`src/rtl/rr_arbiter_mux4.sv`:
```
// Round-robin arbiter driving a shared 4:1 mux onto one valid/ready port.
// Each grant moves up to BURST words, then hands priority to the next requester.
module rr_arbiter_mux4 #(
  parameter int WIDTH = 8,
  parameter int BURST = 4
) (
  input  logic             clk,
  input  logic             rst,
  input  logic [3:0]       req,
  input  logic [WIDTH-1:0] data0,
  input  logic [WIDTH-1:0] data1,
  input  logic [WIDTH-1:0] data2,
  input  logic [WIDTH-1:0] data3,
  input  logic             out_ready,
  output logic             out_valid,
  output logic [WIDTH-1:0] out_data,
  output logic [1:0]       sel,
  output logic [3:0]       grant,
  output logic [3:0]       ack
);
  localparam int CW = $clog2(BURST) + 1;

  typedef enum logic {IDLE, BUSY} state_t;

  state_t          state, state_nx;
  logic [1:0]      ptr, ptr_nx, sel_nx;
  logic [3:0]      grant_nx;
  logic [CW-1:0]   beat_cnt, beat_nx;
  logic [WIDTH-1:0] data_sel;
  logic            found;
  logic [1:0]      win, idx;

  always_comb begin
    case (sel)
      2'd0:    data_sel = data0;
      2'd1:    data_sel = data1;
      2'd2:    data_sel = data2;
      default: data_sel = data3;
    endcase
  end

  assign out_valid = (state == BUSY) & req[sel];
  assign out_data  = out_valid ? data_sel : '0;
  assign ack       = grant & {4{out_valid & out_ready}};

  // Scan starting at ptr so the most recently released requester comes last.
  always_comb begin
    found = 1'b0;
    win   = ptr;
    idx   = ptr;
    for (int i = 0; i < 4; i++) begin
      idx = ptr + 2'(i);
      if (!found && req[idx]) begin
        found = 1'b1;
        win   = idx;
      end
    end
  end

  always_comb begin
    state_nx = state;
    ptr_nx   = ptr;
    sel_nx   = sel;
    grant_nx = grant;
    beat_nx  = beat_cnt;
    case (state)
      IDLE: begin
        if (found) begin
          state_nx = BUSY;
          sel_nx   = win;
          grant_nx = 4'b0001 << win;
          beat_nx  = '0;
        end
      end
      default: begin
        if (!req[sel] || (out_ready && beat_cnt == CW'(BURST - 1))) begin
          state_nx = IDLE;
          grant_nx = '0;
          ptr_nx   = sel + 2'd1;
        end
        if (out_valid && out_ready)
          beat_nx = beat_cnt + 1'b1;
      end
    endcase
  end

  always_ff @(posedge clk) begin
    if (rst) begin
      state    <= IDLE;
      ptr      <= '0;
      sel      <= '0;
      grant    <= '0;
      beat_cnt <= '0;
    end else begin
      state    <= state_nx;
      ptr      <= ptr_nx;
      sel      <= sel_nx;
      grant    <= grant_nx;
      beat_cnt <= beat_nx;
    end
  end
endmodule

```
`config.mk`:
```
export PLATFORM = asap7
export DESIGN_NAME = rr_arbiter_mux4
export DESIGN_NICKNAME = d
export VERILOG_FILES = /design/src/rtl/rr_arbiter_mux4.sv
export SDC_FILE = /design/constraint.sdc
export NUM_CORES = 1
export LEC_CHECK = 0
export BUFFER_PORTS_ARGS = -buffer_cell BUFx2_ASAP7_75t_R
export CAP_MARGIN = 20
export CORE_ASPECT_RATIO = 0.9
export CORE_MARGIN = 1
export CORE_UTILIZATION = 45
export CORNER = BC
export CTS_BUF_LIST = BUFx4_ASAP7_75t_R BUFx8_ASAP7_75t_R
export DETAILED_ROUTE_END_ITERATION = 16
export HOLD_SLACK_MARGIN = 2.0
export PLACE_DENSITY = 0.77
export SYNTH_ARGS = -nofsm -noshare
export SYNTH_HDL_FRONTEND = slang
export SYNTH_SLANG_ARGS = --single-unit
export TNS_END_PERCENT = 30
```
`constraint.sdc`:
```
# times in ps, capacitances in fF
create_clock -name clk -period 480 [get_ports clk]
set_input_delay 48 -clock clk [delete_from_list [all_inputs] [get_ports clk]]
set_output_delay 48 -clock clk [all_outputs]
set_load 0.5 [all_outputs]
```
`asap7_excerpts/config.mk`:
```
# From asap7/config.mk (excerpt)
# A value set with ?= is a default, which the design's own settings replace.
export DONT_USE_CELLS          = *x1p*_ASAP7* *xp*_ASAP7*
export DONT_USE_CELLS          += SDF* ICG*
export IO_PLACER_H             ?= M4
export IO_PLACER_V             ?= M5
export PLACE_DENSITY ?= 0.60
export MIN_ROUTING_LAYER       ?= M2
export MIN_CLK_ROUTING_LAYER   ?= M4
export MAX_ROUTING_LAYER       ?= M7
```
`asap7_excerpts/tech.lef`:
```
# From asap7/lef/asap7_tech_1x_201209.lef (excerpt)
LAYER M2
  TYPE ROUTING ;
  DIRECTION HORIZONTAL ;
  WIDTH 0.018 ;
  PITCH 0.045 0.036 ;
END M2
LAYER M3
  TYPE ROUTING ;
  DIRECTION VERTICAL ;
  PITCH 0.036 ;
  WIDTH 0.018 ;
END M3
LAYER M4
  TYPE ROUTING ;
  DIRECTION HORIZONTAL ;
  PITCH 0.048 ;
  WIDTH 0.024 ;
END M4
LAYER M5
  TYPE ROUTING ;
  DIRECTION VERTICAL ;
  PITCH 0.048 ;
  WIDTH 0.024 ;
END M5
LAYER M6
  TYPE ROUTING ;
  DIRECTION HORIZONTAL ;
  PITCH 0.064 ;
  WIDTH 0.032 ;
END M6
LAYER M7
  TYPE ROUTING ;
  DIRECTION VERTICAL ;
  PITCH 0.064 ;
  WIDTH 0.032 ;
  TYPE ROUTING ;
  DIRECTION VERTICAL ;
END M7
# From asap7/lef/asap7sc7p5t_28_R_1x_220121a.lef (excerpt)
SITE asap7sc7p5t
  CLASS CORE ;
  SIZE 0.054 BY 0.270 ;
END asap7sc7p5t
```
`asap7_excerpts/setRC.tcl`:
```
# From asap7/setRC.tcl (excerpt)
# kohm/um and fF/um, for estimates until the routed wires are extracted.
set_layer_rc -layer M2 -resistance 4.62311E-02 -capacitance 1.84542E-01
set_layer_rc -layer M3 -resistance 3.63251E-02 -capacitance 1.53955E-01
set_layer_rc -layer M4 -resistance 2.03083E-02 -capacitance 1.89434E-01
set_layer_rc -layer M5 -resistance 1.93005E-02 -capacitance 1.71593E-01
set_layer_rc -layer M6 -resistance 1.18619E-02 -capacitance 1.76146E-01
set_layer_rc -layer M7 -resistance 1.25311E-02 -capacitance 1.47030E-01
set_wire_rc -signal -resistance 3.23151E-02 -capacitance 1.73323E-01
set_wire_rc -clock -resistance 5.13971E-02 -capacitance 1.44549E-01
```
`asap7_excerpts/cells.lib`:
```
/* Parts of the Liberty data used for synthesis and timing (excerpt, values as in the source). It
   holds, for a selection of cell families, the type with the most total area after synthesis (run
   1). Some cells of the worst setup path after synthesis (run 1) are included. Delay tables are
   given for some arcs of that path. Of an arc's conditions, only those that set its delay on the
   path are kept. Units and nominal conditions, the same in each file, are given once. Everything
   else is left out. */
/* asap7/lib/NLDM/asap7sc7p5t_AO_RVT_FF_nldm_211120.lib.gz */
library (asap7sc7p5t_AO_RVT_FF_nldm_211120) {
  delay_model : table_lookup;
  capacitive_load_unit (1,ff);
  leakage_power_unit : "1pW";
  time_unit : "1ps";
  voltage_unit : "1V";
  nom_temperature : 0;
  nom_voltage : 0.77;
  operating_conditions (PVT_0P77V_0C) {
    process : 1;
    temperature : 0;
    voltage : 0.77;
  }
  lu_table_template (delay_template_7x7_x1) {
    variable_1 : input_net_transition;
    variable_2 : total_output_net_capacitance;
  }
  cell (AO21x1_ASAP7_75t_R) {
    area : 0.08748;
    leakage_power () {
      value : 82.0151;
    }
    pin (Y) {
      direction : output;
      function : "(A1 * A2) + (B)";
      timing () {
        related_pin : "B";
        timing_sense : positive_unate;
        timing_type : combinational;
        when : "(!A1 * A2)";
        cell_fall (delay_template_7x7_x1) {
          index_1 ("5, 10, 20, 40, 80, 160, 320");
          index_2 ("0.72, 1.44, 2.88, 5.76, 11.52, 23.04, 46.08");
          values ( \
            "14.9859, 17.1689, 20.9613, 27.8794, 41.2786, 67.9014, 121.083", \
            "16.1007, 18.2854, 22.0666, 28.9953, 42.4014, 69.0261, 122.209", \
            "18.1893, 20.3957, 24.1997, 31.1317, 44.5267, 71.1549, 124.335", \
            "21.4145, 23.7052, 27.5874, 34.5734, 48.0512, 74.688, 127.859", \
            "26.231, 28.6314, 32.6428, 39.769, 53.2913, 80.0352, 133.199", \
            "33.7709, 36.3984, 40.5847, 47.8101, 61.3779, 88.0961, 141.433", \
            "45.2899, 48.1824, 52.787, 60.49, 74.245, 101.124, 154.347" \
          );
        }
      }
    }
    pin (A1) {
      direction : input;
      capacitance : 0.620008;
    }
    pin (A2) {
      direction : input;
      capacitance : 0.634173;
    }
    pin (B) {
      direction : input;
      capacitance : 0.634463;
    }
  }
}
/* asap7/lib/NLDM/asap7sc7p5t_OA_RVT_FF_nldm_211120.lib.gz */
library (asap7sc7p5t_OA_RVT_FF_nldm_211120) {
  cell (OA211x2_ASAP7_75t_R) {
    area : 0.11664;
    leakage_power () {
      value : 109.87;
    }
    pin (Y) {
      direction : output;
      function : "(A1 * B * C) + (A2 * B * C)";
    }
    pin (A1) {
      direction : input;
      capacitance : 0.541166;
    }
    pin (A2) {
      direction : input;
      capacitance : 0.570419;
    }
    pin (B) {
      direction : input;
      capacitance : 0.437017;
    }
    pin (C) {
      direction : input;
      capacitance : 0.447261;
    }
  }
}
/* asap7/lib/NLDM/asap7sc7p5t_SIMPLE_RVT_FF_nldm_211120.lib.gz */
library (asap7sc7p5t_SIMPLE_RVT_FF_nldm_250407) {
  lu_table_template (delay_template_7x7) {
    variable_1 : input_net_transition;
    variable_2 : total_output_net_capacitance;
  }
  cell (AND2x2_ASAP7_75t_R) {
    area : 0.08748;
    cell_leakage_power : 91.3895;
    leakage_power () {
      value : 91.3895;
    }
    pin (Y) {
      direction : output;
      function : "(A * B)";
      timing () {
        related_pin : "A";
        timing_sense : positive_unate;
        timing_type : combinational;
        cell_fall (delay_template_7x7) {
          index_1 ("5, 10, 20, 40, 80, 160, 320");
          index_2 ("1.44, 2.88, 5.76, 11.52, 23.04, 46.08, 92.16");
          values ( \
            "14.7889, 17.0451, 20.8803, 27.86, 41.3652, 68.1907, 121.715", \
            "16.4898, 18.7461, 22.5859, 29.5735, 43.0813, 69.8785, 123.438", \
            "19.8157, 22.0731, 25.917, 32.9184, 46.4411, 73.2667, 126.787", \
            "25.0816, 27.4386, 31.3662, 38.4146, 51.9648, 78.7589, 132.277", \
            "32.54, 35.0937, 39.1746, 46.3279, 59.9448, 86.7175, 140.217", \
            "43.3031, 46.1448, 50.5439, 57.8752, 71.442, 98.2539, 151.8", \
            "59.4116, 62.6412, 67.507, 75.2738, 89.032, 115.719, 169.205" \
          );
        }
      }
    }
    pin (A) {
      direction : input;
      capacitance : 0.565527;
    }
    pin (B) {
      direction : input;
      capacitance : 0.577011;
    }
  }
}
/* asap7/lib/NLDM/asap7sc7p5t_SEQ_RVT_FF_nldm_220123.lib */
library (asap7sc7p5t_SEQ_RVT_FF_nldm_220123) {
  cell (DFFHQNx1_ASAP7_75t_R) {
    area : 0.2916;
    leakage_power () {
      value : 150.698;
    }
    pin (QN) {
      direction : output;
      function : "IQN";
    }
    pin (CLK) {
      direction : input;
      capacitance : 0.52201;
    }
    pin (D) {
      direction : input;
      capacitance : 0.62135;
    }
    ff (IQN,IQNN) {
      clocked_on : "CLK";
      next_state : "!D";
    }
  }
}
```
* Use of the excerpt's cells after synthesis (run 1)
Cells by type:
- DFFHQNx1 | number 12, total area 3.499 um^2
- AO21x1 | number 19, total area 1.662 um^2
- AND2x2 | number 16, total area 1.400 um^2
- OA211x2 | number 11, total area 1.283 um^2
- types not in the excerpt (28) | number 89, total area 8.923 um^2
- total | number 147, total area 16.767 um^2

* Slew, load and delay along the worst setup path after synthesis (run 1)
No wires, ideal clock.
Start of the path: path kind reg-to-output, launch clock arrival 0.0 ps
Arc by arc:
- DFFHQNx1 | pins CLK to QN, transitions rise to fall, input transition 0.0 ps, fanout 2, load capacitance 2.65 fF, cell delay 39.1 ps, output arrival 39.1 ps
- BUFx6f | pins A to Y, transitions fall to fall, input transition 23.6 ps, fanout 10, load capacitance 6.67 fF, cell delay 19.3 ps, output arrival 58.4 ps
- BUFx2 | pins A to Y, transitions fall to fall, input transition 9.6 ps, fanout 10, load capacitance 6.06 fF, cell delay 21.3 ps, output arrival 79.7 ps
- AND2x2 | pins A to Y, transitions fall to fall, input transition 18.0 ps, fanout 1, load capacitance 0.63 fF, cell delay 17.9 ps, output arrival 97.6 ps
- AO21x1 | pins B to Y, transitions fall to fall, input transition 5.5 ps, fanout 1, load capacitance 0.57 fF, cell delay 14.7 ps, output arrival 112.2 ps
- OR2x2 | pins B to Y, transitions fall to fall, input transition 6.5 ps, fanout 1, load capacitance 0.43 fF, cell delay 15.0 ps, output arrival 127.2 ps
- OA211x2 | pins B to Y, transitions fall to fall, input transition 5.7 ps, fanout 1, load capacitance 0.50 fF, cell delay 23.9 ps, output arrival 151.1 ps
End of the path: arrival time 151.1 ps, data required time 432.0 ps, setup slack 280.9 ps

==> results by group, run 1 <==
Floorplan
  • Initial Utilization: 46.4%
  • Row cnt: 21
  • Die X: 8.43 µm
  • Core Footprint: 36.1 µm²
  • I/O Pins: 58
  • Die Y-Extent: 7.79 µm
  • Die area: 65.7 µm²

STA
  • Layout Skew: 1.67 ps
  • Hold Fails Final Rpt: 0
  • Minimum clock period: 324 ps
  • Slew @ Worst Pin: 102 ps
  • Final period util: 67.5%
  • Fmax: 3.09 GHz
  • Pins Over Slew Limit: 0
  • RSZ-0062 raised after global routing: false
  • Setup TNS: 0 ps
  • Final setup viols: 0
  • Relative slew slack: 68.2%

Layout
  • Leading cell types in the layout, fill and taps excluded: 57 x BUFx2, 19 x AO21x1, 16 x INVx1, 16 x AND2x2, 12 x DFFHQNx1
  • Post-route cell area: 21.8 µm²
  • Share of cells above drive strength 1: 55.8%
  • Nets@finish: 239
  • Most common cell after layout, fill and taps aside: BUFx2
  • Fin cells: 241
  • Fillers: 196
  • Area delta synth->final: 29.7%
  • Diode count: 0

Detailed routing
  • Routed via count: 1534
  • M3 Wirelength: 182 µm
  • Final ANT Viol Nets: 0
  • DRT Pass-1 Iters: 3
  • Initial drt markers: 38
  • Vias/cell: 6.37
  • Final WL: 398 µm
  • M2 Wirelength: 135 µm
  • Drc violations: 0
  • M4 wire length: 31 µm
  • WL/cell: 1.65 µm

Critical path
  • CP arrival: 276 ps
  • Flop-to-flop setup slack: 226 ps
  • Worst EP required: 432 ps
  • Type of origin of the critical path: flop
  • Worst-path maximum fanout: 22
  • Worst Setup End Kind: output pin
  • Setup CP Type: reg2out

CTS
  • Postcts setup bufs: 0
  • Num CTS Buffers: 3
  • Clock Tree Root: BUFx4
  • Clock slew at reported path FFs: 13 ps
  • Clock sinks: 12
  • Max clock buf depth: 2
  • H-tree levels: 1
  • Post-CTS resize count: 0
  • CTS tree: done
  • Cts hold-fix bufs: 0
  • Clk Latency, worst-skew pair: 37 ps

Status
  • Status: finished, final reports clean

Synthesis
  • Mapped Cells: 147
  • Synthesized-area fraction occupied by adder cells: 0%
  • Syn Nets: 186
  • Post-synthesis simple-gate area fraction: 32.4%
  • Main combinational cell family by area after synthesis: compound AO/OA/AOI/OAI gates
  • Synthesized flop and latch total: 12
  • Post-synthesis compound-gate area fraction: 35.7%
  • XOR/XNOR share of the synthesized area: 0.957%
  • Sequential area share after synthesis: 20.9%
  • Yosys cell types: 32
  • Synth Cell Area: 16.8 µm²
  • Async SR Flop Fraction: 0%
  • Ys flop type: DFFHQNx1
  • Yosys warns: 1
  • Synthesized area per cell: 0.114 µm²

Place
  • Area after DPL: 21.3 µm²
  • Final GP Congestion: 0.628
  • Placed instance count: 237
  • Port Buffers: 57
  • DP HPWL: 337 µm

Power
  • Leakage power: 0.0134 µW
  • VDD IR max: 1.76 mV
  • PD cells: 7070 nW/µm²

Global route
  • Total GRT Usage: 7.79%
  • Grt ovf: 0
  • Pin count of the biggest net entering global routing: 23
  • First-pass GRT wire length: 651 µm
  • Vias in the first global route: 1567

Run
  • Max Cap Violations: 0

Worst hold path
  • Hold Crit Class: in2reg
final timing paths:
path / start / endpoint / cells after the start
worst max-delay path: sel[1]$_SDFFE_PP0P_ / out_data[0] / 5
worst min-delay path: rst / sel[0]$_SDFFE_PP0P_ / 2
worst max register to register: sel[1]$_SDFFE_PP0P_ / beat_cnt[1]$_SDFFE_PP0P_ / 5
worst min register to register: grant[1]$_SDFFE_PP0P_ / grant[1]$_SDFFE_PP0P_ / 1
where the power goes:
| part | leakage, µW | switching [µW] | internal (µW) |
|---|---|---|---|
| clock network | 0.000381 | 13.4 | 24.2 |
| registers | 0.00195 | 8.47 | 43.2 |
| logic | 0.0111 | 27.0 | 37.5 |
| total | 0.0134 | 48.8 | 105 |
sequential cells by signal, summed over array words and instances, names as in the netlist:
name	cells
grant	4
state	1
beat_cnt	3
ptr	2
sel	2
Yosys cell counts, types with 3 or more instances:
master     n  area share [%]
AO22x1     3             2.3
OA21x2     3             1.8
OR4x1      5             3.0
AND2x2    16             8.3
OAI22x1    4             3.5
OA211x2   11             7.7
INVx1     16             4.2
AO21x1    19             9.9
AOI211x1   3             3.1
AND3x1     7             3.7
BUFx2      4             1.7
NAND2x1    5             2.6
DFFHQNx1  12              21
NOR2x1     7             3.7
OR2x2      9             4.7
logic make-up (layout without fill, tap and decap cells):
| logic type | count (synthesis) | after routing |
|---|---|---|
| buffers and inverters | 27 | 79 |
| XOR/XNOR | 1 | 1 |
| AO/OA/AOI/OAI | 50 | 50 |
| AND/OR/NAND/NOR | 57 | 57 |
| flip-flops | 12 | 12 |
metrics by stage:
step                      setup slack [ps]  power, µW  hold slack [ps]  utilization (%)
after CTS                              155        155             21.4             60.2
after global routing                   145        159             21.5             60.2
after global placement                 202        116             39.1             58.9
after detailed placement               197        117             39.3             58.9
final                                  156        154             21.8             60.2
after floorplan                        281        103             38.2                -
layout make-up:
cell class / instances / area [µm²] / share of cell area (%)
inverter: 18 / 0.816 / 3.75
clock buffer: 4 / 0.481 / 2.21
multi-input combinational: 108 / 11.6 / 53.2
sequential: 12 / 3.50 / 16.1
timing repair buffer: 57 / 4.16 / 19.1
tap: 42 / 1.22 / 5.63
metal layers:
| metal | global-route usage [%] | part of all wire (%) |
|---|---|---|
| M4 | 1.88 | 7.8 |
| M5 | 6.14 | 12 |
| M2 | 16.0 | 34 |
| M6 | 0 | 0 |
| M3 | 14.6 | 46 |
| M7 | 0 | 0 |
critical path, stage by stage, from the launching register on:
cell and delay, ps:
DFFHQNx1 76, INVx2 51, AO211x2 38, AND3x1 35, OA211x2 23, BUFx2 13
No activity file was read; power rests on OpenSTA's default activity.
==> run 2: changes to the inputs <==
clock period = 300 ps   (was 480 ps; I/O delays follow)
==> run 2 against run 1 <==
Against the previous run: critical path depth unchanged; non-clock buffer count up 1; register-to-register slack worse by 140 ps; critical path type unchanged; combinational power up 66%; critical endpoint is now out_data[4]; sequential share of layout area down 0.064 points; total power up 60%.
==> results by group, run 2 (synthesis gave the netlist of run 1 again) <==
STA
  • Fin Hold WS: 4.99 ps
  • Pins Over Slew Limit: 0
  • Relative slew slack: 76.5%
  • Slew @ Worst Pin: 75.1 ps
  • Final period util: 88.4%
  • Layout Skew: 1.26 ps
  • Hold Fails Final Rpt: 0
  • Final worst slack: 34.8 ps
  • Setup TNS: 0 ps
  • Fmax: 3.77 GHz
  • RSZ-0062 raised after global routing: false
  • Minimum clock period: 265 ps
  • Final setup viols: 0

CTS
  • CTS tree: done
  • Clock slew at reported path FFs: 13 ps
  • H-tree levels: 1
  • Postcts setup bufs: 0
  • Clock Tree Root: BUFx4
  • Cts hold-fix bufs: 0
  • Max clock buf depth: 2
  • Clk Latency, worst-skew pair: 36 ps
  • Post-CTS resize count: 0
  • Clock sinks: 12
  • Num CTS Buffers: 3

Detailed routing
  • WL/cell: 1.67 µm
  • Final ANT Viol Nets: 0
  • Initial drt markers: 24
  • Vias/cell: 6.29
  • Routed via count: 1522
  • Drc violations: 0
  • DRT Pass-1 Iters: 2
  • Final WL: 405 µm

Place
  • Final GP Congestion: 0.535
  • Port Buffers: 57
  • DP HPWL: 337 µm
  • Placed instance count: 238
  • Post-place setup slack: 73.5 ps

Floorplan
  • Row cnt: 21
  • Die area: 65.7 µm²
  • I/O Pins: 58
  • Die Y-Extent: 7.79 µm
  • Initial Utilization: 46.4%
  • Core Footprint: 36.1 µm²
  • Die X: 8.43 µm

Critical path
  • Worst-path maximum fanout: 14
  • Critical R2R Launch: sel[0]$_SDFFE_PP0P_
  • Worst EP required: 270 ps
  • Flop-to-flop setup slack: 88 ps
  • Reg2Reg Capture Point: beat_cnt[1]$_SDFFE_PP0P_
  • R2R cell count: 5
  • Type of origin of the critical path: flop
  • Worst Setup End Kind: output pin
  • Setup CP Type: reg2out
  • CP arrival: 235 ps

Global route
  • Pin count of the biggest net entering global routing: 23
  • Total GRT Usage: 8.10%
  • Grt ovf: 0
  • First-pass GRT wire length: 673 µm
  • Vias in the first global route: 1580

Layout
  • Diode count: 0
  • Top reg by flops: grant
  • Area delta synth->final: 30.3%
  • Nets@finish: 240
  • Share of cells above drive strength 1: 56.0%
  • Fin cells: 242
  • Most common cell after layout, fill and taps aside: BUFx2
  • Fillers: 231
  • Top flop regs: grant (4), beat_cnt (3)
  • Area of the multi-input gates: 11.6 µm²
  • Largest register FFs: 4
  • Leading cell types in the layout, fill and taps excluded: 57 x BUFx2, 19 x AO21x1, 16 x INVx1, 16 x AND2x2, 12 x DFFHQNx1
  • FF/Latch Area: 3.50 µm²

Worst hold path
  • Hold Crit Class: in2reg
  • Hold Startpoint: rst
  • Worst Hold Depth: 2
  • Hold endpoint: sel[0]$_SDFFE_PP0P_

Power
  • Leakage power: 0.0135 µW
  • VDD IR max: 3.26 mV
  • Pwr Total: 246 µW
  • PD cells: 11300 nW/µm²

Run
  • Max Cap Violations: 0

Status
  • Status: finished, final reports clean
[run 2: cell count changes in the layout (fill, tap and decap cells not counted), sizes merged]
cell,delta
BUF,+1
[run 2: per-layer routing]
metal	global-route usage, %	routed length, µm
M4	2.47	34
M3	15.4	182
M2	16.8	143
M7	0	0
M5	5.32	45
M6	0	0
[run 2: area by class of cell]
| class | count | area share (%) |
|---|---|---|
| multi-input cells | 108 | 53.0 |
| repair buffers | 58 | 19.4 |
| flip-flops and latches | 12 | 16.0 |
| well taps | 42 | 5.61 |
| inverters | 18 | 3.74 |
| clock buffers | 4 | 2.20 |
[run 2: worst max path at each step]
stage / from / endpoint / depth (start not counted)
final: sel[0]$_SDFFE_PP0P_ / out_data[4] / 5
after global placement: sel[0]$_SDFFE_PP0P_ / out_data[6] / 5
after floorplan: sel[1]$_SDFFE_PP0P_ / beat_cnt[1]$_SDFFE_PP0P_ / 7
after global routing: sel[0]$_SDFFE_PP0P_ / out_data[7] / 5
after detailed placement: sel[0]$_SDFFE_PP0P_ / out_data[7] / 5
after CTS: sel[0]$_SDFFE_PP0P_ / out_data[7] / 5
[run 2: through the flow]
stage	instance area, µm²	util [%]
final	21.8	60.5
after global routing	21.8	60.5
after CTS	21.8	60.5
after detailed placement	21.4	59.1
after global placement	21.4	59.1
after floorplan	16.8	-
[run 2: report_power, final]
part	leakage, µW	internal, µW	switching [µW]	total [µW]
clock network	0.000381	38.7	20.6	59.3
logic	0.0112	60.3	46.8	107
registers	0.00195	69.2	10.3	79.5
[run 2: critical path, stage by stage, from the launching register on]
cell	delay, ps
DFFHQNx1	68
INVx2	27
AO211x2	26
AND3x1	26
OA211x2	35
BUFx2	14
==> run 3: changes to the inputs <==
--- a/config.mk
+++ b/config.mk
@@ -16,4 +16,5 @@
 export HOLD_SLACK_MARGIN = 2.0
 export PLACE_DENSITY = 0.77
+export RECOVER_POWER = 50
 export SYNTH_ARGS = -nofsm -noshare
 export SYNTH_HDL_FRONTEND = slang
==> constraint.sdc (replaced) <==
# times in ps, capacitances in fF
create_clock -name clk -period 300 [get_ports clk]
set_input_delay 60 -clock clk [delete_from_list [all_inputs] [get_ports clk]]
set_output_delay 60 -clock clk [all_outputs]
set_load 0.5 [all_outputs]
==> run 3 against run 2 <==
Against the previous run: global-route usage grew 0.078 points; clock skew shrank 0.17 ps; maximum frequency shrank 8.4%; die area is the same; via count grew 2.9%; cell count grew 0.41%; clock-buffer cell count is the same; largest power group unchanged.
==> results by group, run 3 (synthesis gave the netlist of run 1 again) <==
STA
  • Final setup viols: 0
  • Fin Hold WS: 34.7 ps
  • Hold Fails Final Rpt: 0
  • Slew @ Worst Pin: 67.4 ps
  • Final period util: 96.5%
  • Final worst slack: 10.5 ps
  • Setup TNS: 0 ps
  • Layout Skew: 1.09 ps
  • Minimum clock period: 289 ps
  • Fmax: 3.45 GHz
  • Relative slew slack: 78.9%
  • RSZ-0062 raised after global routing: false
  • Pins Over Slew Limit: 0

Floorplan
  • Die Y-Extent: 7.79 µm
  • Initial Utilization: 46.4%
  • Row cnt: 21
  • Core Footprint: 36.1 µm²
  • I/O Pins: 58
  • Die X: 8.43 µm
  • Die area: 65.7 µm²

CTS
  • Max clock buf depth: 2
  • CTS tree: done
  • Clock slew at reported path FFs: 12 ps
  • Clock sinks: 12
  • Num CTS Buffers: 3
  • Cts hold-fix bufs: 0
  • Post-CTS resize count: 0
  • Postcts setup bufs: 0
  • Clk Latency, worst-skew pair: 36 ps
  • Clock Tree Root: BUFx4
  • H-tree levels: 1

Detailed routing
  • Initial drt markers: 39
  • Vias/cell: 6.44
  • DRT Pass-1 Iters: 2
  • WL/cell: 1.68 µm
  • Routed via count: 1566
  • Drc violations: 0
  • Final WL: 408 µm
  • Final ANT Viol Nets: 0

Layout
  • FF/Latch Area: 3.50 µm²
  • Post-route cell area: 21.9 µm²
  • Leading cell types in the layout, fill and taps excluded: 57 x BUFx2, 19 x AO21x1, 16 x INVx1, 16 x AND2x2, 12 x DFFHQNx1
  • Fillers: 220
  • Area of the multi-input gates: 11.6 µm²
  • Area delta synth->final: 30.8%
  • Top reg by flops: grant
  • Nets@finish: 241
  • Top flop regs: grant (4), beat_cnt (3)
  • Largest register FFs: 4
  • Diode count: 0
  • Most common cell after layout, fill and taps aside: BUFx2
  • Share of cells above drive strength 1: 56.2%

Global route
  • Pin count of the biggest net entering global routing: 23
  • Total GRT Usage: 8.18%
  • First-pass GRT wire length: 680 µm
  • Grt ovf: 0
  • M2 Use GR: 16.7%
  • Layer with the highest usage: M2
  • M4 Use GR: 2.47%
  • Vias in the first global route: 1643
  • M3 Use GR: 15.7%

Power
  • Leakage power: 0.0136 µW
  • Clk pwr share: 24.0%
  • Internal power: 169 µW
  • Sequential share of power: 31.8%
  • PD cells: 11300 nW/µm²
  • Sw frac: 31.7%
  • Sw Pwr: 78.2 µW
  • Pwr Total: 247 µW
  • Logic pwr share: 44.1%
  • VDD IR max: 3.64 mV

Critical path
  • Sequence of cells on the critical path: INVx2 -> AO211x2 -> AND3x1 -> OA211x2 -> BUFx2
  • Setup CP Type: reg2out
  • Worst path slowest cell: DFFHQNx1
  • Worst path top cell family by delay: compound AO/OA/AOI/OAI gates
  • Critical path's largest stage delay: 49 ps
  • Type of origin of the critical path: flop
  • Worst-path maximum fanout: 22
  • Worst EP required: 240 ps
  • Flop-to-flop setup slack: 91 ps
  • CP arrival: 229 ps
  • Worst Setup End Kind: output pin
  • Buffers and inverters on the worst path: 2

Place
  • Post-place setup slack: 49.8 ps
  • DP HPWL: 346 µm
  • Area after DPL: 21.4 µm²
  • Final GP Congestion: 0.525
  • Port Buffers: 57

Run
  • Max Cap Violations: 0

Status
  • Status: finished, final reports clean

Worst hold path
  • Hold Crit Class: in2reg
## run 3: cell types whose count changed in the layout (fill, tap and decap cells not counted)
cell,before,now
BUFx3,1,2
## run 3: area by class of cell
class	count	share of cell area, %
clock buffers	4	2.19
inverters	18	3.72
flip-flops and latches	12	16.0
repair buffers	59	19.7
multi-input cells	108	52.8
well taps	42	5.59
## run 3: power by group through the flow
| stage | Sequential, µW | Clock, µW | Combinational, µW |
|---|---|---|---|
| after CTS | 78.6 | 59.9 | 109 |
| after global routing | 79.2 | 62.6 | 114 |
| after floorplan | 77.3 | 0 | 88.2 |
| final | 78.6 | 59.4 | 109 |
| after global placement | 80.2 | 0 | 107 |
| after detailed placement | 80.5 | 0 | 109 |
## run 3: per-stage QoR
stage                     utilization, %  cells
final                               60.7    243
after global routing                60.7    243
after floorplan                        -    147
after detailed placement            59.4    239
after global placement              59.4    239
after CTS                           60.7    243
## run 3: worst paths after layout
kind                            cells past startpoint                       end             startpoint
worst min register to register                      1     grant[1]$_SDFFE_PP0P_  grant[1]$_SDFFE_PP0P_
worst max register to register                      5  beat_cnt[1]$_SDFFE_PP0P_    sel[1]$_SDFFE_PP0P_
worst max-delay path                                5               out_data[6]    sel[1]$_SDFFE_PP0P_
worst min-delay path                                2       sel[0]$_SDFFE_PP0P_                    rst
## run 3: per-layer routing
| metal | part of all wire [%] | vias to the layer above | routed length, µm |
|---|---|---|---|
| M1 | - | 628 | - |
| M5 | 11 | 0 | 46 |
| M7 | 0 | - | 0 |
| M4 | 9.1 | 55 | 37 |
| M2 | 32 | 776 | 132 |
| M3 | 47 | 107 | 192 |
| M6 | 0 | 0 | 0 |
